The PDK used here is ASAP7 with modified .lib files: the timing, capacitance and power values were changed, while the .lef, .gds and wire RC files are unchanged. All results below are for the modified .lib, and differ from what the original PDK gives.

==> src/rtl/sd_iniciador.sv <==
// sd_iniciador: initiator side of the xs/fin start-done handshake.
// Issues a batch of start strobes to an SD instance, one run at a time.
// Each run completes when fin rises. A gap with fin low separates runs.
// A watchdog ends the batch in ERROR if a run never finishes.
module sd_iniciador #(
    parameter int CNT_W       = 8,
    parameter int XS_HOLD     = 1,
    parameter int GAP_CYC     = 2,
    parameter int TIMEOUT_CYC = 1024
) (
    input  logic             clk,
    input  logic             reset,
    input  logic             go,
    input  logic             abort,
    input  logic [CNT_W-1:0] n_ops,
    input  logic             fin,
    output logic             xs,
    output logic             busy,
    output logic             done,
    output logic             timeout_err,
    output logic [CNT_W-1:0] ops_count
);

    localparam int WD_W = $clog2(TIMEOUT_CYC + 1);
    localparam logic [4:0]      HOLD_L  = 5'(XS_HOLD);
    localparam logic [4:0]      GAP_L   = 5'(GAP_CYC);
    localparam logic [WD_W-1:0] WD_LAST = WD_W'(TIMEOUT_CYC - 1);

    typedef enum logic [2:0] {
        IDLE  = 3'd0,
        START = 3'd1,
        WAIT  = 3'd2,
        GAP   = 3'd3,
        DONE  = 3'd4,
        ERROR = 3'd5
    } state_t;

    state_t           state_q, state_d;
    logic [CNT_W-1:0] n_q, n_d;
    logic [CNT_W-1:0] ops_q, ops_d;
    logic [3:0]       hold_q, hold_d;
    logic [3:0]       gap_q, gap_d;
    logic [WD_W-1:0]  wd_q, wd_d;
    logic             xs_q, xs_d;
    logic             busy_q, busy_d;
    logic             done_q, done_d;
    logic             err_q, err_d;
    // Marks that DONE was just entered, so done pulses exactly once.
    logic             enter_done_q, enter_done_d;

    logic             hold_last;
    logic             gap_last;
    logic [CNT_W-1:0] ops_inc;

    // GAP_CYC == 0 makes gap_last true at once, so the first fin=0 cycle starts.
    assign hold_last = ({1'b0, hold_q} + 5'd1) >= HOLD_L;
    assign gap_last  = ({1'b0, gap_q} + 5'd1) >= GAP_L;
    assign ops_inc   = ops_q + CNT_W'(1);

    // Next-state, counter and registered-output logic.
    always_comb begin
        state_d      = state_q;
        n_d          = n_q;
        ops_d        = ops_q;
        hold_d       = hold_q;
        gap_d        = gap_q;
        wd_d         = wd_q;
        enter_done_d = 1'b0;

        if (abort) begin
            state_d = IDLE;
            hold_d  = 4'd0;
            gap_d   = 4'd0;
            wd_d    = '0;
        end else begin
            case (state_q)
                IDLE, DONE, ERROR: begin
                    if (go) begin
                        n_d    = n_ops;
                        ops_d  = '0;
                        hold_d = 4'd0;
                        gap_d  = 4'd0;
                        wd_d   = '0;
                        if (n_ops == '0) begin
                            state_d      = DONE;
                            enter_done_d = 1'b1;
                        end else if (!fin) begin
                            state_d = START;
                        end else begin
                            state_d = GAP;
                        end
                    end
                end
                START: begin
                    if (hold_last) begin
                        hold_d  = 4'd0;
                        wd_d    = '0;
                        state_d = WAIT;
                    end else begin
                        hold_d = hold_q + 4'd1;
                    end
                end
                WAIT: begin
                    if (fin) begin
                        ops_d = ops_inc;
                        wd_d  = '0;
                        if (ops_inc == n_q) begin
                            state_d      = DONE;
                            enter_done_d = 1'b1;
                        end else begin
                            gap_d   = 4'd0;
                            state_d = GAP;
                        end
                    end else if (wd_q == WD_LAST) begin
                        wd_d    = '0;
                        state_d = ERROR;
                    end else begin
                        wd_d = wd_q + WD_W'(1);
                    end
                end
                GAP: begin
                    if (fin) begin
                        gap_d = 4'd0;
                    end else if (gap_last) begin
                        gap_d   = 4'd0;
                        hold_d  = 4'd0;
                        state_d = START;
                    end else begin
                        gap_d = gap_q + 4'd1;
                    end
                end
                default: state_d = IDLE;
            endcase
        end

        xs_d   = (state_d == START);
        busy_d = !abort && ((state_d == START) || (state_d == WAIT) ||
                            (state_d == GAP) || enter_done_d);
        done_d = !abort && (state_q == DONE) && enter_done_q;
        err_d  = (state_d == ERROR);
    end

    // State, counters and output registers with asynchronous active-low reset.
    always_ff @(posedge clk or negedge reset) begin
        if (!reset) begin
            state_q      <= IDLE;
            n_q          <= '0;
            ops_q        <= '0;
            hold_q       <= 4'd0;
            gap_q        <= 4'd0;
            wd_q         <= '0;
            xs_q         <= 1'b0;
            busy_q       <= 1'b0;
            done_q       <= 1'b0;
            err_q        <= 1'b0;
            enter_done_q <= 1'b0;
        end else begin
            state_q      <= state_d;
            n_q          <= n_d;
            ops_q        <= ops_d;
            hold_q       <= hold_d;
            gap_q        <= gap_d;
            wd_q         <= wd_d;
            xs_q         <= xs_d;
            busy_q       <= busy_d;
            done_q       <= done_d;
            err_q        <= err_d;
            enter_done_q <= enter_done_d;
        end
    end

    assign xs          = xs_q;
    assign busy        = busy_q;
    assign done        = done_q;
    assign timeout_err = err_q;
    assign ops_count   = ops_q;

endmodule

==> config.mk <==
export PLATFORM = asap7
export DESIGN_NAME = sd_iniciador
export DESIGN_NICKNAME = d
export VERILOG_FILES = /design/src/rtl/sd_iniciador.sv
export SDC_FILE = /design/constraint.sdc
export NUM_CORES = 1
export LEC_CHECK = 0
export BC_NLDM_LIB_FILES = /design/modified/asap7sc7p5t_AO_RVT_FF_nldm_211120.lib /design/modified/asap7sc7p5t_INVBUF_RVT_FF_nldm_220122.lib /design/modified/asap7sc7p5t_OA_RVT_FF_nldm_211120.lib /design/modified/asap7sc7p5t_SIMPLE_RVT_FF_nldm_211120.lib /design/modified/asap7sc7p5t_SEQ_RVT_FF_nldm_220123.lib
export BUFFER_PORTS_ARGS = -buffer_cell BUFx2_ASAP7_75t_R
export CORE_MARGIN = 1.5
export CORE_UTILIZATION = 50
export CORNER = BC
export CTS_BUF_LIST = BUFx8_ASAP7_75t_R
export DETAILED_ROUTE_END_ITERATION = 8
export PLACE_DENSITY_LB_ADDON = 0.25
export SYNTH_ARGS = -nofsm -noshare
export SYNTH_HDL_FRONTEND = slang
export SYNTH_SLANG_ARGS = --single-unit
==> constraint.sdc <==
# times in ps, capacitances in fF
create_clock -name clk -period 285 [get_ports clk]
set_clock_uncertainty 15 [all_clocks]
set_input_delay 28.5 -clock clk [delete_from_list [all_inputs] [get_ports clk]]
set_output_delay 28.5 -clock clk [all_outputs]
set_load 10 [all_outputs]
==> asap7_excerpts/config.mk <==
# From asap7/config.mk (excerpt)
# A value set with ?= is a default, which the design's own settings replace.
export DONT_USE_CELLS          = *x1p*_ASAP7* *xp*_ASAP7*
export DONT_USE_CELLS          += SDF* ICG*
export PLACE_DENSITY ?= 0.60
export MIN_ROUTING_LAYER       ?= M2
export MIN_CLK_ROUTING_LAYER   ?= M4
export MAX_ROUTING_LAYER       ?= M7
==> asap7_excerpts/tech.lef <==
# From asap7/lef/asap7_tech_1x_201209.lef (excerpt)
LAYER M2
  TYPE ROUTING ;
  DIRECTION HORIZONTAL ;
  WIDTH 0.018 ;
  PITCH 0.045 0.036 ;
END M2
LAYER M3
  TYPE ROUTING ;
  DIRECTION VERTICAL ;
  PITCH 0.036 ;
  WIDTH 0.018 ;
END M3
LAYER M4
  TYPE ROUTING ;
  DIRECTION HORIZONTAL ;
  PITCH 0.048 ;
  WIDTH 0.024 ;
END M4
LAYER M5
  TYPE ROUTING ;
  DIRECTION VERTICAL ;
  PITCH 0.048 ;
  WIDTH 0.024 ;
END M5
LAYER M6
  TYPE ROUTING ;
  DIRECTION HORIZONTAL ;
  PITCH 0.064 ;
  WIDTH 0.032 ;
END M6
LAYER M7
  TYPE ROUTING ;
  DIRECTION VERTICAL ;
  PITCH 0.064 ;
  WIDTH 0.032 ;
  TYPE ROUTING ;
  DIRECTION VERTICAL ;
END M7
# From asap7/lef/asap7sc7p5t_28_R_1x_220121a.lef (excerpt)
SITE asap7sc7p5t
  CLASS CORE ;
  SIZE 0.054 BY 0.270 ;
END asap7sc7p5t
==> asap7_excerpts/setRC.tcl <==
# From asap7/setRC.tcl (excerpt)
# kohm/um and fF/um, for estimates until the routed wires are extracted.
set_layer_rc -layer M2 -resistance 4.62311E-02 -capacitance 1.84542E-01
set_layer_rc -layer M3 -resistance 3.63251E-02 -capacitance 1.53955E-01
set_layer_rc -layer M4 -resistance 2.03083E-02 -capacitance 1.89434E-01
set_layer_rc -layer M5 -resistance 1.93005E-02 -capacitance 1.71593E-01
set_layer_rc -layer M6 -resistance 1.18619E-02 -capacitance 1.76146E-01
set_layer_rc -layer M7 -resistance 1.25311E-02 -capacitance 1.47030E-01
set_wire_rc -signal -resistance 3.23151E-02 -capacitance 1.73323E-01
set_wire_rc -clock -resistance 5.13971E-02 -capacitance 1.44549E-01
==> asap7_excerpts/modified/cells.lib <==
/* modified .lib: these are not the original PDK's values */
/* Excerpt of the modified library that the flow read. It holds, for a selection of cell families,
   the type with the most total area after synthesis of the first run. It also covers part of the
   worst setup path after layout of the first run. Some of that path's arcs have their delay table,
   with only the index points near the path's slews and loads. The other tables are samples, cut to
   their first index points. All files have the units and conditions of the first. Everything else
   is left out. */
/* /design/modified/asap7sc7p5t_AO_RVT_FF_nldm_211120.lib (modified) */
library (asap7sc7p5t_AO_RVT_FF_nldm_211120) {
  delay_model : table_lookup;
  capacitive_load_unit (1,ff);
  leakage_power_unit : "1pW";
  time_unit : "1ps";
  voltage_unit : "1V";
  nom_voltage : 0.77;
  lu_table_template (delay_template_7x7_x1) {
    variable_1 : input_net_transition;
    variable_2 : total_output_net_capacitance;
  }
  power_lut_template (power_template_7x7_x1) {
    variable_1 : input_transition_time;
    variable_2 : total_output_net_capacitance;
  }
  cell (AO21x1_ASAP7_75t_R) {
    area : 0.08748;
    leakage_power () {
      value : 65.6121;
    }
    pin (Y) {
      direction : output;
      function : "(A1 * A2) + (B)";
      timing () {
        related_pin : "A1";
        timing_sense : positive_unate;
        timing_type : combinational;
        cell_rise (delay_template_7x7_x1) {
          index_1 ("5, 10, 20");
          index_2 ("0.72, 1.44, 2.88");
          values ( \
            "9.8444, 11.6605, 14.9134", \
            "10.5454, 12.3644, 15.613", \
            "11.7059, 13.5582, 16.8414" \
          );
        }
      }
      internal_power () {
        related_pin : "B";
        when : "(!A1 * !A2)";
        rise_power (power_template_7x7_x1) {
          index_1 ("5, 10");
          index_2 ("0.72, 1.44, 2.88");
          values ( \
            "0.107124, 0.112164, 0.116534", \
            "0.101981, 0.106127, 0.110651" \
          );
        }
      }
    }
    pin (A1) {
      direction : input;
      capacitance : 0.79981;
      rise_capacitance : 0.79981;
      fall_capacitance : 0.78896;
    }
    pin (A2) {
      direction : input;
      capacitance : 0.818083;
      rise_capacitance : 0.818083;
      fall_capacitance : 0.817861;
    }
    pin (B) {
      direction : input;
      capacitance : 0.818457;
      rise_capacitance : 0.808595;
      fall_capacitance : 0.818457;
    }
  }
}
/* /design/modified/asap7sc7p5t_INVBUF_RVT_FF_nldm_220122.lib (modified) */
library (asap7sc7p5t_INVBUF_RVT_FF_nldm_211120) {
  lu_table_template (delay_template_7x7_x1) {
    variable_1 : input_net_transition;
    variable_2 : total_output_net_capacitance;
  }
  cell (BUFx2_ASAP7_75t_R) {
    area : 0.0729;
    leakage_power () {
      value : 56.5361;
    }
    pin (Y) {
      direction : output;
      function : "A";
      timing () {
        related_pin : "A";
        timing_sense : positive_unate;
        timing_type : combinational;
        cell_rise (delay_template_7x7_x1) {
          index_1 ("5, 10");
          index_2 ("1.44, 2.88, 5.76");
          values ( \
            "10.6514, 12.571, 15.9749", \
            "11.9312, 13.846, 17.252" \
          );
        }
      }
    }
    pin (A) {
      direction : input;
      capacitance : 0.588583;
      rise_capacitance : 0.588583;
      fall_capacitance : 0.58824;
    }
  }
  cell (INVx1_ASAP7_75t_R) {
    area : 0.04374;
    leakage_power () {
      value : 23.1575;
    }
    pin (Y) {
      direction : output;
      function : "!A";
      timing () {
        related_pin : "A";
        timing_sense : negative_unate;
        timing_type : combinational;
        cell_rise (delay_template_7x7_x1) {
          index_1 ("5, 10, 20");
          index_2 ("0.72, 1.44, 2.88");
          values ( \
            "3.86104, 5.32916, 8.20395", \
            "4.9598, 6.57931, 9.44115", \
            "6.51475, 8.66595, 12.0557" \
          );
        }
      }
    }
    pin (A) {
      direction : input;
      capacitance : 1.03241;
      rise_capacitance : 1.03235;
      fall_capacitance : 1.03241;
    }
  }
}
/* /design/modified/asap7sc7p5t_OA_RVT_FF_nldm_211120.lib (modified) */
library (asap7sc7p5t_OA_RVT_FF_nldm_211120) {
  lu_table_template (delay_template_7x7_x1) {
    variable_1 : input_net_transition;
    variable_2 : total_output_net_capacitance;
  }
  cell (OA21x2_ASAP7_75t_R) {
    area : 0.10206;
    leakage_power () {
      value : 93.5305;
    }
    pin (Y) {
      direction : output;
      function : "(A1 * B) + (A2 * B)";
      timing () {
        related_pin : "A2";
        timing_sense : positive_unate;
        timing_type : combinational;
        cell_rise (delay_template_7x7_x1) {
          index_1 ("20, 40");
          index_2 ("1.44, 2.88, 5.76");
          values ( \
            "19.512, 22.0697, 26.4815", \
            "23.2791, 25.9036, 30.3844" \
          );
        }
      }
    }
    pin (A1) {
      direction : input;
      capacitance : 0.908985;
      rise_capacitance : 0.896876;
      fall_capacitance : 0.908985;
    }
    pin (A2) {
      direction : input;
      capacitance : 0.95328;
      rise_capacitance : 0.95328;
      fall_capacitance : 0.953179;
    }
    pin (B) {
      direction : input;
      capacitance : 0.935392;
      rise_capacitance : 0.935392;
      fall_capacitance : 0.925;
    }
  }
}
/* /design/modified/asap7sc7p5t_SIMPLE_RVT_FF_nldm_211120.lib (modified) */
library (asap7sc7p5t_SIMPLE_RVT_FF_nldm_250407) {
  lu_table_template (delay_template_7x7) {
    variable_1 : input_net_transition;
    variable_2 : total_output_net_capacitance;
  }
  power_lut_template (power_template_7x7) {
    variable_1 : input_transition_time;
    variable_2 : total_output_net_capacitance;
  }
  cell (AND3x1_ASAP7_75t_R) {
    area : 0.08748;
    cell_leakage_power : 41.9135;
    leakage_power () {
      value : 41.9135;
    }
    pin (Y) {
      direction : output;
      function : "(A * B * C)";
      internal_power () {
        related_pin : "C";
        rise_power (power_template_7x7) {
          index_1 ("5, 10, 20");
          index_2 ("0.72, 1.44");
          values ( \
            "0.199169, 0.204577", \
            "0.193296, 0.198646", \
            "0.187847, 0.191347" \
          );
        }
      }
    }
    pin (A) {
      direction : input;
      capacitance : 0.731721;
      rise_capacitance : 0.730713;
      fall_capacitance : 0.731721;
    }
    pin (B) {
      direction : input;
      capacitance : 0.685941;
      rise_capacitance : 0.685941;
      fall_capacitance : 0.673429;
    }
    pin (C) {
      direction : input;
      capacitance : 0.722867;
      rise_capacitance : 0.722867;
      fall_capacitance : 0.709495;
    }
  }
  cell (AND3x2_ASAP7_75t_R) {
    area : 0.10206;
    pin (Y) {
      direction : output;
      function : "(A * B * C)";
      timing () {
        related_pin : "A";
        timing_sense : positive_unate;
        timing_type : combinational;
        cell_rise (delay_template_7x7) {
          index_1 ("5, 10, 20");
          index_2 ("1.44, 2.88, 5.76, 11.52");
          values ( \
            "19.5929, 22.4916, 27.3055, 35.6469", \
            "20.8731, 23.7721, 28.58, 36.9124", \
            "23.626, 26.5082, 31.3077, 39.6563" \
          );
        }
      }
    }
    pin (A) {
      direction : input;
      capacitance : 0.732621;
      rise_capacitance : 0.731657;
      fall_capacitance : 0.732621;
    }
    pin (B) {
      direction : input;
      capacitance : 0.685815;
      rise_capacitance : 0.685815;
      fall_capacitance : 0.673512;
    }
    pin (C) {
      direction : input;
      capacitance : 0.72298;
      rise_capacitance : 0.72298;
      fall_capacitance : 0.709717;
    }
  }
  cell (NAND2x1_ASAP7_75t_R) {
    area : 0.08748;
    cell_leakage_power : 40.1625;
    leakage_power () {
      value : 40.1625;
    }
    pin (Y) {
      direction : output;
      function : "(!A) + (!B)";
      timing () {
        related_pin : "A";
        timing_sense : negative_unate;
        timing_type : combinational;
        cell_rise (delay_template_7x7) {
          index_1 ("5, 10");
          index_2 ("0.72, 1.44, 2.88");
          values ( \
            "7.36719, 9.26934, 12.9668", \
            "8.92428, 10.8378, 14.5605" \
          );
        }
      }
    }
    pin (A) {
      direction : input;
      capacitance : 1.62926;
      rise_capacitance : 1.62926;
      fall_capacitance : 1.57842;
    }
    pin (B) {
      direction : input;
      capacitance : 1.63163;
      rise_capacitance : 1.6292;
      fall_capacitance : 1.63163;
    }
  }
  cell (NOR2x1_ASAP7_75t_R) {
    area : 0.08748;
    cell_leakage_power : 28.4412;
    leakage_power () {
      value : 28.4412;
    }
    pin (Y) {
      direction : output;
      function : "(!A * !B)";
      timing () {
        related_pin : "A";
        timing_sense : negative_unate;
        timing_type : combinational;
        cell_rise (delay_template_7x7) {
          index_1 ("5, 10");
          index_2 ("0.72, 1.44, 2.88");
          values ( \
            "5.21697, 6.66946, 9.51034", \
            "6.15405, 7.6529, 10.508" \
          );
        }
      }
    }
    pin (A) {
      direction : input;
      capacitance : 1.48164;
      rise_capacitance : 1.43174;
      fall_capacitance : 1.48164;
    }
    pin (B) {
      direction : input;
      capacitance : 1.5017;
      rise_capacitance : 1.5017;
      fall_capacitance : 1.49903;
    }
  }
  cell (OR3x2_ASAP7_75t_R) {
    area : 0.10206;
    pin (Y) {
      direction : output;
      function : "(A) + (B) + (C)";
      timing () {
        related_pin : "C";
        timing_sense : positive_unate;
        timing_type : combinational;
        cell_fall (delay_template_7x7) {
          index_1 ("20, 40, 80");
          index_2 ("2.88, 5.76");
          values ( \
            "21.8544, 25.3011", \
            "24.0569, 27.5526", \
            "27.4887, 31.075" \
          );
        }
      }
    }
    pin (A) {
      direction : input;
      capacitance : 0.752757;
      rise_capacitance : 0.752757;
      fall_capacitance : 0.751566;
    }
    pin (B) {
      direction : input;
      capacitance : 0.705104;
      rise_capacitance : 0.691486;
      fall_capacitance : 0.705104;
    }
    pin (C) {
      direction : input;
      capacitance : 0.739919;
      rise_capacitance : 0.724923;
      fall_capacitance : 0.739919;
    }
  }
  cell (OR4x1_ASAP7_75t_R) {
    area : 0.10206;
    cell_leakage_power : 36.1938;
    leakage_power () {
      value : 36.1938;
    }
    pin (Y) {
      direction : output;
      function : "(A) + (B) + (C) + (D)";
    }
    pin (A) {
      direction : input;
      capacitance : 0.755469;
      rise_capacitance : 0.755469;
      fall_capacitance : 0.753687;
    }
    pin (B) {
      direction : input;
      capacitance : 0.705692;
      rise_capacitance : 0.692466;
      fall_capacitance : 0.705692;
    }
    pin (C) {
      direction : input;
      capacitance : 0.704184;
      rise_capacitance : 0.689616;
      fall_capacitance : 0.704184;
    }
    pin (D) {
      direction : input;
      capacitance : 0.725009;
      rise_capacitance : 0.709171;
      fall_capacitance : 0.725009;
    }
  }
  cell (TIEHIx1_ASAP7_75t_R) {
    area : 0.04374;
    cell_leakage_power : 0.778361;
    leakage_power () {
      value : 0.778361;
    }
    pin (H) {
      direction : output;
      function : "1";
    }
  }
  cell (XNOR2x1_ASAP7_75t_R) {
    area : 0.17496;
    pin (Y) {
      direction : output;
      function : "(A * B) + (!A * !B)";
      timing () {
        related_pin : "B";
        timing_sense : non_unate;
        timing_type : combinational;
        cell_rise (delay_template_7x7) {
          index_1 ("10, 20");
          index_2 ("0.72, 1.44");
          values ( \
            "11.3067, 13.8138", \
            "13.6275, 16.5541" \
          );
        }
      }
    }
    pin (A) {
      direction : input;
      capacitance : 1.6476;
      rise_capacitance : 1.60385;
      fall_capacitance : 1.6476;
    }
    pin (B) {
      direction : input;
      capacitance : 1.66526;
      rise_capacitance : 1.65125;
      fall_capacitance : 1.66526;
    }
  }
  cell (XNOR2x2_ASAP7_75t_R) {
    area : 0.16038;
    cell_leakage_power : 72.5516;
    leakage_power () {
      value : 72.5516;
    }
    pin (Y) {
      direction : output;
      function : "(A * B) + (!A * !B)";
    }
    pin (A) {
      direction : input;
      capacitance : 1.0606;
      rise_capacitance : 1.05431;
      fall_capacitance : 1.0606;
    }
    pin (B) {
      direction : input;
      capacitance : 0.994053;
      rise_capacitance : 0.994053;
      fall_capacitance : 0.899853;
    }
  }
}
/* /design/modified/asap7sc7p5t_SEQ_RVT_FF_nldm_220123.lib (modified) */
library (asap7sc7p5t_SEQ_RVT_FF_nldm_220123) {
  lu_table_template (delay_template_7x7) {
    variable_1 : input_net_transition;
    variable_2 : total_output_net_capacitance;
  }
  power_lut_template (passive_power_template_7x1) {
    variable_1 : input_transition_time;
  }
  cell (DFFASRHQNx1_ASAP7_75t_R) {
    area : 0.37908;
    leakage_power () {
      value : 175.417;
    }
    pin (QN) {
      direction : output;
      function : "IQN";
      timing () {
        related_pin : "CLK";
        timing_sense : non_unate;
        timing_type : rising_edge;
        cell_fall (delay_template_7x7) {
          index_1 ("5, 10, 20");
          index_2 ("2.88, 5.76, 11.52");
          values ( \
            "36.4701, 43.9841, 56.102", \
            "37.6697, 45.1814, 57.2989", \
            "39.8573, 47.3694, 59.4848" \
          );
        }
      }
    }
    pin (CLK) {
      direction : input;
      capacitance : 0.533341;
      rise_capacitance : 0.533341;
      fall_capacitance : 0.533135;
      internal_power () {
        when : "(!D * !RESETN * !SETN * !QN)";
        rise_power (passive_power_template_7x1) {
          index_1 ("5, 10, 20");
          values ( \
            "0.3345, 0.32966, 0.324972" \
          );
        }
      }
    }
    pin (D) {
      direction : input;
      capacitance : 0.660835;
      rise_capacitance : 0.660835;
      fall_capacitance : 0.657742;
    }
    pin (RESETN) {
      direction : input;
      capacitance : 0.851084;
      rise_capacitance : 0.851084;
      fall_capacitance : 0.848321;
    }
    pin (SETN) {
      direction : input;
      capacitance : 1.23433;
      rise_capacitance : 1.23184;
      fall_capacitance : 1.23433;
    }
    ff (IQN,IQNN) {
      clear : "!SETN";
      clocked_on : "CLK";
      next_state : "!D";
      preset : "!RESETN";
    }
  }
}
Results with the modified .lib:
* The excerpt's cells in the synthesized netlist of the first run *
cells by type
  library cell      number  area (sq um)
  DFFASRHQNx1       36      13.647
  AO21x1            19      1.662
  AND3x1            16      1.400
  XNOR2x2           8       1.283
  NOR2x1            14      1.225
  INVx1             25      1.094
  NAND2x1           12      1.050
  OA21x2            8       0.816
  OR4x1             7       0.714
  XNOR2x1           3       0.525
  BUFx2             6       0.437
  AND3x2            2       0.204
  OR3x2             1       0.102
  TIEHIx1           1       0.044
  other types (19)  59      6.576
  all cells         217     30.778

* Cell delays on the worst setup path of the routed design of the first run *
Extracted parasitics: loads include the wires, and delays are computed at the effective capacitance, not at the whole load.

launch
  path kind = flip-flop to flip-flop
  clock arrival at the launching flip-flop = 30.2 ps

arcs
  library cell  timing arc  edges       input wire delay (ps)  slew at the input (ps)  fanout  output load (fF)  cell delay (ps)
  DFFASRHQNx1   CLK->QN     rise->fall  0.0                    10.3                    7       6.82              47.1
  OR5x2         E->Y        fall->fall  0.9                    37.0                    5       6.31              38.3
  OR3x2         C->Y        fall->fall  1.2                    21.4                    3       4.18              23.4
  XNOR2x1       B->Y        fall->rise  0.3                    13.3                    1       0.70              12.0
  AND2x2        B->Y        rise->rise  0.1                    15.0                    2       1.56              17.3
  AND3x2        A->Y        rise->rise  0.1                    8.8                     4       5.90              28.1
  OA21x2        A2->Y       rise->rise  0.8                    24.1                    2       2.31              21.8
  AND3x2        A->Y        rise->rise  0.1                    11.6                    1       0.70              19.8

at the end point
  data arrival time = 241.5 ps
  required time = 289.2 ps
  slack = 47.7 ps

Results with the modified .lib:
==> results of run 1 <==
-- sequential cells by signal (all words and copies together), names as in the netlist --
| signal | cells |
|---|---|
| enter_done_q | 1 |
| busy | 1 |
| ops_count | 8 |
| gap_q | 1 |
| done | 1 |
| n_q | 8 |
| state_q | 3 |
| xs | 1 |
| wd_q | 11 |
| timeout_err | 1 |
-- area by class of cell --
| cell class | count | area [µm²] |
|---|---|---|
| fillers | 357 | 22.8 |
| clock buffers | 5 | 0.875 |
| repair buffers | 30 | 2.20 |
| tie cells | 36 | 1.57 |
| inverters | 25 | 1.09 |
| flip-flops and latches | 36 | 13.6 |
| well taps | 56 | 1.63 |
| clock inverters | 2 | 0.0875 |
| multi-input cells | 147 | 15.3 |
-- worst max-delay path: stages (launching register included) --
cell and delay (ps):
DFFASRHQNx1 47, OR5x2 38, OR3x2 23, XNOR2x1 12, AND2x2 17, AND3x2 28
OA21x2 22, AND3x2 20
-- power groups by stage --
stage | combinational (µW) | sequential (µW) | clock, µW
3_3_place_gp | 173 | 190 | 0
5_1_grt | 183 | 189 | 137
2_1_floorplan | 164 | 180 | 0
3_5_place_dp | 173 | 190 | 0
6_report | 175 | 188 | 130
4_1_cts | 175 | 187 | 132
-- cell usage after synthesis --
cell type	n	area, µm²
AND4x1	2	0.204
XNOR2x2	8	1.28
OA211x2	3	0.350
AO32x1	6	0.700
BUFx6f	1	0.146
XNOR2x1	3	0.525
BUFx2	6	0.437
XOR2x2	4	0.642
OAI22x1	1	0.146
AND2x2	13	1.14
AO22x1	1	0.131
AND3x2	2	0.204
OR3x1	7	0.612
OA21x2	8	0.816
AND3x1	16	1.40
AO33x2	1	0.146
BUFx3	1	0.0875
AOI21x1	2	0.233
AO31x2	1	0.233
TIEHIx1	1	0.0437
NOR2x1	14	1.22
DFFASRHQNx1	36	13.6
OAI21x1	4	0.467
OR4x1	7	0.714
OR3x2	1	0.102
OR5x2	1	0.131
OR2x2	6	0.525
NAND2x1	12	1.05
XOR2x1	1	0.175
INVx1	25	1.09
OR5x1	3	0.350
NOR3x1	1	0.160
AO21x1	19	1.66
-- worst max path at each step --
stage                          endpoint  slack, ps  depth (start not counted)
global route               xs$_DFF_PN0_         44                          7
detailed placement         xs$_DFF_PN0_         51                          7
floorplan                  xs$_DFF_PN0_         61                          8
CTS                 wd_q[9]$_DFFE_PN0P_         49                          7
global placement           xs$_DFF_PN0_         52                          7
finish                     xs$_DFF_PN0_         48                          7
-- kinds of logic after synthesis --
| logic type | Yosys count |
|---|---|
| AOI/OAI and AO/OA | 46 |
| xor gates and xnor gates | 16 |
| buffers and inverters | 33 |
| DFF | 36 |
| other | 1 |
| and+or+nand+nor | 85 |
-- metal layers --
metal,up-vias,track usage [%]
M1,828,-
M2,1227,13.6
M3,115,10.9
M4,19,2.26
M5,0,1.85
M6,0,0
M7,-,0
-- per-stage QoR --
stage                     instance area, µm²  instances  util, %  hold slack (ps)
after floorplan                         32.3        252        -            0.315
after global placement                  35.1        325     59.3             21.4
after detailed placement                35.1        325     59.3             20.7
after CTS                               36.4        336     61.4            0.143
after global routing                    36.4        337     61.6            0.484
final                                   36.4        337     61.6            0.795
-- repair_timing --
| action | 4_1_cts | 5_1_grt |
|---|---|---|
| hold endpoints to repair | 4 | 1 |
| hold buffers | 4 | 1 |
| resized for setup | 0 | 0 |
==> metrics.md, run 1 <==
| Metric | Value |
|---|---|
| Outcome | complete, no violations |
| Global-route usage over all layers | 5.85% |
| Vias/cell | 6.50 |
| Hpwl dp | 420 µm |
| Share of cells above drive strength 1 | 29.5% |
| Library cells used by synthesis | 33 |
| Dpl ws | 50.7 ps |
| Register area share after synthesis | 44.3% |
| Compound-cell area share of the yosys netlist | 15.9% |
| Num rows | 28 |
| Total power | 493 µW |
| Final setup margin | 47.7 ps |
| Worst-case reg-to-reg path depth | 7 |
| Crit Path Max Fanout | 7 |
| Average cell area after synthesis | 0.142 µm² |
| Sequential power share | 38.1% |
| Vias in the first global route | 1929 |
| Slew headroom | 66.3% |
| Number of top-level pins | 25 |
| Post-DRT Antenna Nets | 0 |
| Die ar. | 118 µm² |
| Int Pwr | 289 µW |
| DRC errors left | 0 |
| Routed Wire Length | 554 µm |
| HP Class | primary input to asynchronous set/reset pin |
| Tightest Pin Transition | 108 ps |
| Pwr/cell area | 13500 nW/µm² |
| Clock Pin Slew Worst Setup and Hold Paths | 10 ps |
| Psw | 204 µW |
| Max-Cap Viols | 0 |
| Most frequent cells in the layout | DFFASRHQNx1, TIEHIx1, BUFx2, INVx1, AO21x1 |
| Grt total ovfl | 0 |
| Endpoints failing setup | 0 |
| Worst EP required | 289 ps |
| WS Path Type | flip-flop to flip-flop |
| Top sig layer | M5 |
| ANT cells | 0 |
| Static leakage | 0.0121 µW |
| GP Congestion | 0.532 |
| Simple-Gate Fraction of Synth Area | 25.4% |
| Post-Synthesis Cells | 217 |
| First-pass GRT wire length | 913 µm |
| Core area | 59.2 µm² |
| Vias | 2189 |
| Die height | 10.8 µm |
| Root buf cell | BUFx8 |
| Ys Warns | 1 |
| Worst Path Arrival | 242 ps |
| Drt first pass iters | 2 |
| Area grow syn2layout | 18.4% |
| Crit. End Element | flip-flop |
| Xor and xnor area share after synthesis | 8.53% |
| M3 WL | 262 µm |
| Clock tree from TritonCTS | built |
| Clock buffer count from CTS | 5 |
| M4 WL | 49 µm |
| Clock share of power | 26.3% |
| WL per Instance | 1.64 µm |
| R2r setup slk | 48 ps |
| Mapped Area | 30.8 µm² |
| Kind of start point of the critical path | flip-flop |
| Layout net count | 294 |
| Switching Share | 41.4% |
| FF-to-FF End | xs$_DFF_PN0_ |
| Flops & latches, synth | 36 |
| Achievable Freq | 4.21 GHz |
| Worst Setup SP | ops_count[0]$_DFFE_PN0P_ |
| Port bufs | 24 |
| Die Width | 10.8 µm |
| Max clock buf depth | 2 |
| Fin. Hold Viols | 0 |
| DRT M2 WL | 224 µm |
| Worst r2r src | ops_count[0]$_DFFE_PN0P_ |
| Final min period | 237 ps |
| Initial Util | 52.0% |
| Largest net degree at the start of global routing | 37 |
| Clk Latency, worst-skew pair | 30 ps |
| TNS Setup | 0 ps |
| Clock sink count | 36 |
| Post-CTS Setup Inserts | 0 |
| Tcrit/Tclk final | 83.3% |
| Max rail drop VDD | 0.00343 V |
| Final Max Slew Viols | 0 |
| Area share of fa/ha/maj cells after synthesis | 0% |
| Main combinational cell family by area after synthesis | simple AND/OR/NAND/NOR gates |
| RSZ-0062 raised after global routing | no |
| Starting DRT DRC Count | 55 |
| Logic pwr share | 35.5% |
| CTS HTree Levels | 2 |
Power figures use the tool's default switching activity.
==> inputs of run 2 (changes only) <==
==> constraint.sdc (replaced) <==
# times in ps, capacitances in fF
create_clock -name clk -period 250 [get_ports clk]
set_clock_uncertainty 15 [all_clocks]
set_input_delay 25 -clock clk [delete_from_list [all_inputs] [get_ports clk]]
set_output_delay 25 -clock clk [all_outputs]
set_load 10 [all_outputs]
Results with the modified .lib:
==> run 2 against run 1 <==
Register-to-register slack lost 26 ps. Non-clock buffer count grew 8. Sequential share of layout area shrank 0.72 points. Global-route usage grew 0.11 points. Core utilization grew 1.2 points. Largest cell class unchanged. Largest power group is now combinational logic. Highest routed layer unchanged.
==> metrics.md, run 2 (same netlist as run 1, synthesis figures left out) <==
| Metric | Value |
|---|---|
| Layout net count | 302 (+2.7%) |
| Post-CTS Setup Inserts | 0 (unchanged) |
| Endpoints failing setup | 0 (unchanged) |
| CP max-delay cell | DFFASRHQNx1 |
| Design area | 37.1 µm² (+2.0%) |
| Vias in the first global route | 2012 (+4.3%) |
| Clock tree from TritonCTS | built |
| Die ar. | 118 µm² (unchanged) |
| Vias/cell | 6.47 (-0.42%) |
| CTS HTree Levels | 2 (unchanged) |
| Tcrit/Tclk final | 91.5% (+8.2 points) |
| Final Max Slew Viols | 0 (unchanged) |
| Hpwl dp | 429 µm (+2.2%) |
| Starting DRT DRC Count | 103 (+87%) |
| RSZ-0062 raised after global routing | no |
| Port bufs | 24 (unchanged) |
| Crit path max-delay family | simple AND/OR/NAND/NOR gates |
| Kind of start point of the critical path | flip-flop |
| Clock sink count | 36 (unchanged) |
| Core area | 59.2 µm² (unchanged) |
| CP max stage delay | 42 ps (-5 ps) |
| Fin. Hold Viols | 0 (unchanged) |
| Largest Register | wd_q |
| Routed Wire Length | 567 µm (+2.3%) |
| Tightest Pin Transition | 102 ps (-5.74 ps) |
| Crit. End Element | flip-flop |
| Vias | 2238 (+2.2%) |
| Cell Chain, Critical Path | OR3x1 -> OR2x2 -> XNOR2x2 -> OA21x2 -> AND3x2 -> OA21x2 -> AND3x2 |
| DP Area | 35.5 µm² (+1.2%) |
| Max-Cap Viols | 0 (unchanged) |
| Share of cells above drive strength 1 | 31.7% (+2.2 points) |
| Max reg flops | 11 (unchanged) |
| GP Congestion | 0.525 (-1.4%) |
| First-pass GRT wire length | 947 µm (+3.7%) |
| Outcome | complete, no violations |
| DRC errors left | 0 (unchanged) |
| TNS Setup | 0 ps (unchanged) |
| Post-DRT Antenna Nets | 0 (unchanged) |
| Util after Layout | 62.8% (+1.2 points) |
| Final min period | 229 ps (-8.55 ps) |
| Global-route usage over all layers | 5.96% (+0.11 points) |
| Pwr/cell area | 15500 nW/µm² (+14%) |
| WS Path Type | flip-flop to flip-flop |
| Area grow syn2layout | 20.7% |
| Drt first pass iters | 2 (unchanged) |
| Initial Util | 52.0% (unchanged) |
| ANT cells | 0 (unchanged) |
| CP bufs+invs | 0 (unchanged) |
| Max rail drop VDD | 0.00513 V (+50%) |
| Clk Latency, worst-skew pair | 30 ps (about the same) |
| Largest net degree at the start of global routing | 37 (unchanged) |
| Most frequent cells in the layout | DFFASRHQNx1, TIEHIx1, BUFx2, INVx1, AO21x1 |
| Max clock buf depth | 2 (unchanged) |
| Number of top-level pins | 25 (unchanged) |
| HP Class | primary input to flip-flop |
| Worst EP required | 254 ps (-35 ps) |
| Slew headroom | 68.0% (+1.8 points) |
| WL per Instance | 1.64 µm (-0.32%) |
| Crit Path Max Fanout | 5 (-2) |
| Clock Pin Slew Worst Setup and Hold Paths | 10 ps (about the same) |
| Clock buffer count from CTS | 5 (unchanged) |
| Num rows | 28 (unchanged) |
| Die Width | 10.8 µm (unchanged) |
| Root buf cell | BUFx8 |
| Die height | 10.8 µm (unchanged) |
| Worst Path Arrival | 233 ps (-9 ps) |
| Grt total ovfl | 0 (unchanged) |
| Achievable Freq | 4.37 GHz (+3.7%) |
| Static leakage | 0.0126 µW (+4.0%) |
run 2: cell types whose count changed in the layout (fill, tap and decap cells not counted):
| cell | delta |
|---|---|
| BUFx2 | +3 |
| INVx2 | +1 |
| BUFx3 | +5 |
run 2: area by class of cell:
| class | count | area, µm² |
|---|---|---|
| flip-flops and latches | 36 | 13.6 |
| multi-input cells | 147 | 15.3 |
| clock buffers | 5 | 0.875 |
| fillers | 335 | 22.0 |
| well taps | 56 | 1.63 |
| inverters | 25 | 1.09 |
| clock inverters | 3 | 0.146 |
| repair buffers | 38 | 2.86 |
| tie cells | 36 | 1.57 |
run 2: stage by stage:
step	cells	total power, µW	hold slack, ps	setup slack, ps
after floorplan	252	392	-3.18	25.5
after detailed placement	330	421	22.3	23.3
after CTS	345	574	0.00301	22.2
after global placement	330	420	21.8	25.6
after global routing	346	592	0.569	17.8
final	346	574	0.218	21.2
run 2: final timing paths:
check,cells after the start,start,slack [ps],to
max,7,ops_count[2]$_DFFE_PN0P_,21,xs$_DFF_PN0_
min,2,abort,0.2,state_q[1]$_DFF_PN0_
max reg2reg,7,ops_count[2]$_DFFE_PN0P_,21,xs$_DFF_PN0_
min reg2reg,2,wd_q[10]$_DFFE_PN0P_,22,wd_q[10]$_DFFE_PN0P_
max in group asynchronous,2,reset,191,state_q[1]$_DFF_PN0_
min in group asynchronous,2,reset,11,n_q[4]$_DFFE_PN0P_
run 2: what timing repair did:
action                                  in CTS  in global routing
endpoints found under the setup margin       0                  0
hold buffers                                 7                  1
resized for setup                            0                  0
hold endpoints to repair                     7                  2
run 2: routing by layer:
layer / up-vias / routed length (µm) / GRT usage, %
M1: 843 / - / -
M2: 1233 / 227 / 14.2
M3: 142 / 270 / 11.2
M4: 20 / 52 / 1.89
M5: 0 / 17 / 1.92
M6: 0 / 0 / 0
M7: - / 0 / 0
run 2: power breakdown:
part / internal, µW / switching [µW]
Clock: 72.1 / 79.8
Sequential: 181 / 26.6
Combinational: 82.8 / 132
==> inputs of run 3 (changes only) <==
--- a/config.mk
+++ b/config.mk
@@ -8,7 +8,7 @@
 export BC_NLDM_LIB_FILES = /design/modified/asap7sc7p5t_AO_RVT_FF_nldm_211120.lib /design/modified/asap7sc7p5t_INVBUF_RVT_FF_nldm_220122.lib /design/modified/asap7sc7p5t_OA_RVT_FF_nldm_211120.lib /design/modified/asap7sc7p5t_SIMPLE_RVT_FF_nldm_211120.lib /design/modified/asap7sc7p5t_SEQ_RVT_FF_nldm_220123.lib
 export BUFFER_PORTS_ARGS = -buffer_cell BUFx2_ASAP7_75t_R
 export CORE_MARGIN = 1.5
-export CORE_UTILIZATION = 50
+export CORE_UTILIZATION = 55
 export CORNER = BC
 export CTS_BUF_LIST = BUFx8_ASAP7_75t_R
 export DETAILED_ROUTE_END_ITERATION = 8
Results with the modified .lib:
==> run 3 against run 2 <==
The run now ends with hold timing unresolved. Combinational power about the same. Hold slack got worse by 0.91 ps. Sequential share of layout area increased by 0.13 points. Total power increased by 1.2%. Core utilization increased by 5.4 points. Count of clock-buffer cells in the layout increased by 1. Fmax decreased by 2.1%. Register-to-register slack got worse by 5 ps. First-iteration DRC count decreased by 56%. Non-clock buffer count decreased by 2. Final cell count decreased by 1.4%. Largest cell class unchanged. Largest power group unchanged.
==> metrics.md, run 3 (same netlist as run 1, synthesis figures left out) <==
| Metric | Value |
|---|---|
| First-pass GRT wire length | 937 µm (-1.1%) |
| Hpwl dp | 424 µm (-1.1%) |
| Crit. End Element | flip-flop |
| Pwr/cell area | 15700 nW/µm² (+1.6%) |
| Largest Register | wd_q |
| Psw | 234 µW (-1.9%) |
| HP Class | primary input to asynchronous set/reset pin |
| Clock share of power | 27.8% (+1.3 points) |
| Max reg flops | 11 (unchanged) |
| Drt first pass iters | 3 (+1) |
| Port bufs | 24 (unchanged) |
| DRC errors left | 0 (unchanged) |
| Sequential Area | 13.6 µm² (unchanged) |
| CP max-delay cell | DFFASRHQNx1 |
| DP Area | 35.4 µm² (-0.41%) |
| TNS Setup | 0 ps (unchanged) |
| Clk Latency, worst-skew pair | 30 ps (about the same) |
| Logic pwr share | 36.4% (-1.0 points) |
| Clock sink count | 36 (unchanged) |
| Num rows | 27 (-3.6%) |
| WS Path Type | flip-flop to flip-flop |
| Die height | 10.5 µm (-3.4%) |
| Clock tree from TritonCTS | built |
| Crit Path Max Fanout | 7 (+2) |
| Crit path max-delay family | simple AND/OR/NAND/NOR gates |
| Worst EP required | 255 ps (about the same) |
| ANT cells | 0 (unchanged) |
| CP max stage delay | 47 ps (+5 ps) |
| Most numerous cell on the critical path | OR3x1 |
| Fin. Hold Viols | 1 (+1) |
| Layout net count | 300 (-0.66%) |
| Clock buffer count from CTS | 5 (unchanged) |
| Static leakage | 0.0125 µW (-0.14%) |
| Failing checks | hold timing |
| Largest net degree at the start of global routing | 37 (unchanged) |
| Routed Wire Length | 559 µm (-1.4%) |
| Inst Count DP | 327 (-0.91%) |
| Clock Pin Slew Worst Setup and Hold Paths | 10 ps (about the same) |
| Max-Cap Viols | 0 (unchanged) |
| Int Pwr | 347 µW (+3.4%) |
| Final Max Slew Viols | 0 (unchanged) |
| R2r setup slk | 16 ps (-5 ps) |
| Most frequent cells in the layout | DFFASRHQNx1, TIEHIx1, BUFx2, INVx1, AO21x1 |
| WL per Instance | 1.64 µm (about the same) |
| Switching Share | 40.3% (-1.3 points) |
| Die ar. | 110 µm² (-6.6%) |
| Max clock buf depth | 2 (unchanged) |
| Core area | 54.3 µm² (-8.2%) |
| Post-DRT Antenna Nets | 0 (unchanged) |
| Grt total ovfl | 0 (unchanged) |
| Achievable Freq | 4.28 GHz (-2.1%) |
| Number of top-level pins | 25 (unchanged) |
| Fill cells | 303 (-9.6%) |
| Initial Util | 56.7% (+4.7 points) |
| Outcome | complete, but fails checks |
| Root buf cell | BUFx8 |
| Final min period | 234 ps (+4.91 ps) |
| Die Width | 10.5 µm (-3.4%) |
| Max rail drop VDD | 0.00351 V (-32%) |
| Starting DRT DRC Count | 45 (-56%) |
| Sequential power share | 35.8% (-0.3 points) |
| Vias | 2229 (-0.40%) |
| Vias in the first global route | 2050 (+1.9%) |
| CTS HTree Levels | 2 (unchanged) |
| Design area | 37.0 µm² (-0.35%) |
| Vias/cell | 6.54 (+1.1%) |
| Kind of start point of the critical path | flip-flop |
| RSZ-0062 raised after global routing | no |
| Endpoints failing setup | 0 (unchanged) |
| Final hold slack | -0.691 ps (-0.909 ps) |
| Global-route usage over all layers | 6.49% (+0.53 points) |
| Share of cells above drive strength 1 | 31.7% (about the same) |
| Area grow syn2layout | 20.3% |
| Post-CTS Setup Inserts | 0 (unchanged) |
| Worst Path Arrival | 238 ps (+5 ps) |
| Tcrit/Tclk final | 93.5% (+2.0 points) |
| GP Congestion | 0.532 (+1.3%) |
| Tightest Pin Transition | 101 ps (-1.21 ps) |
| CP bufs+invs | 0 (unchanged) |
| Layout Cells excl Fill | 341 (-1.4%) |
| Slew headroom | 68.4% (+0.38 points) |
| Footprint of the multi-input gates | 15.3 µm² (unchanged) |
| Cell Chain, Critical Path | XOR2x1 -> AO22x1 -> OAI21x1 -> OR3x1 -> OR3x1 -> XOR2x2 -> AND2x2 |
-- run 3: power by group through the flow --
stage	sequential [µW]	clock [µW]	combinational (µW)
final	208	161	212
after global routing	210	171	220
after CTS	208	163	211
after detailed placement	211	0	209
after global placement	210	0	207
after floorplan	206	0	186
-- run 3: stage by stage --
stage | power [µW] | utilization (%) | hold WS (ps) | worst slack, ps
after detailed placement | 419 | 65.2 | 21.6 | 17.9
after floorplan | 392 | - | -3.18 | 25.5
final | 581 | 68.1 | -0.691 | 16.3
after global placement | 417 | 65.2 | 21.0 | 21.4
after CTS | 582 | 68.1 | 0.440 | 17.1
after global routing | 601 | 68.1 | 1.05 | 11.5
-- run 3: repair_timing --
item | 4_1_cts | 5_1_grt
setup endpoints to repair | 0 | 0
hold buffers | 7 | 0
endpoints found under the hold margin | 7 | 0
resized for setup | 0 | 0
-- run 3: path summary, 6_finish.rpt --
| check | cells after the start | startpoint | endpoint |
|---|---|---|---|
| worst max-delay path | 7 | state_q[1]$_DFF_PN0_ | wd_q[9]$_DFFE_PN0P_ |
| worst min-delay path | 1 | reset | timeout_err$_DFF_PN0_ |
| worst max register to register | 7 | state_q[1]$_DFF_PN0_ | wd_q[9]$_DFFE_PN0P_ |
| worst min register to register | 2 | wd_q[10]$_DFFE_PN0P_ | wd_q[10]$_DFFE_PN0P_ |
| max in group asynchronous | 1 | reset | ops_count[7]$_DFFE_PN0P_ |
| min in group clk | 2 | abort | state_q[2]$_DFF_PN0_ |
-- run 3: area by class of cell --
cell class	count	share of cell area, %
tap	54	4.25
inverter	25	2.95
clock buffer	6	2.84
sequential	36	36.9
timing repair buffer	36	7.29
tie	36	4.25
clock inverter	1	0.158
multi-input combinational	147	41.4
-- run 3: worst register-to-register path, delay by kind of cell, from the launching register on --
family,cells,stage delay [ps]
AND/OR/NAND/NOR,3,60
XOR/XNOR,2,59
flip-flops,1,47
AO/OA/AOI/OAI,2,44
-- run 3: metal layers --
layer	part of all wire [%]	wire (µm)	vias to the layer above	GRT usage, %
M2	36	204	1227	14.6
M7	0	0	-	0
M3	51	283	145	13.2
M6	0	0	0	0
M1	-	-	837	-
M5	3.2	18	0	1.89
M4	9.5	53	20	1.79
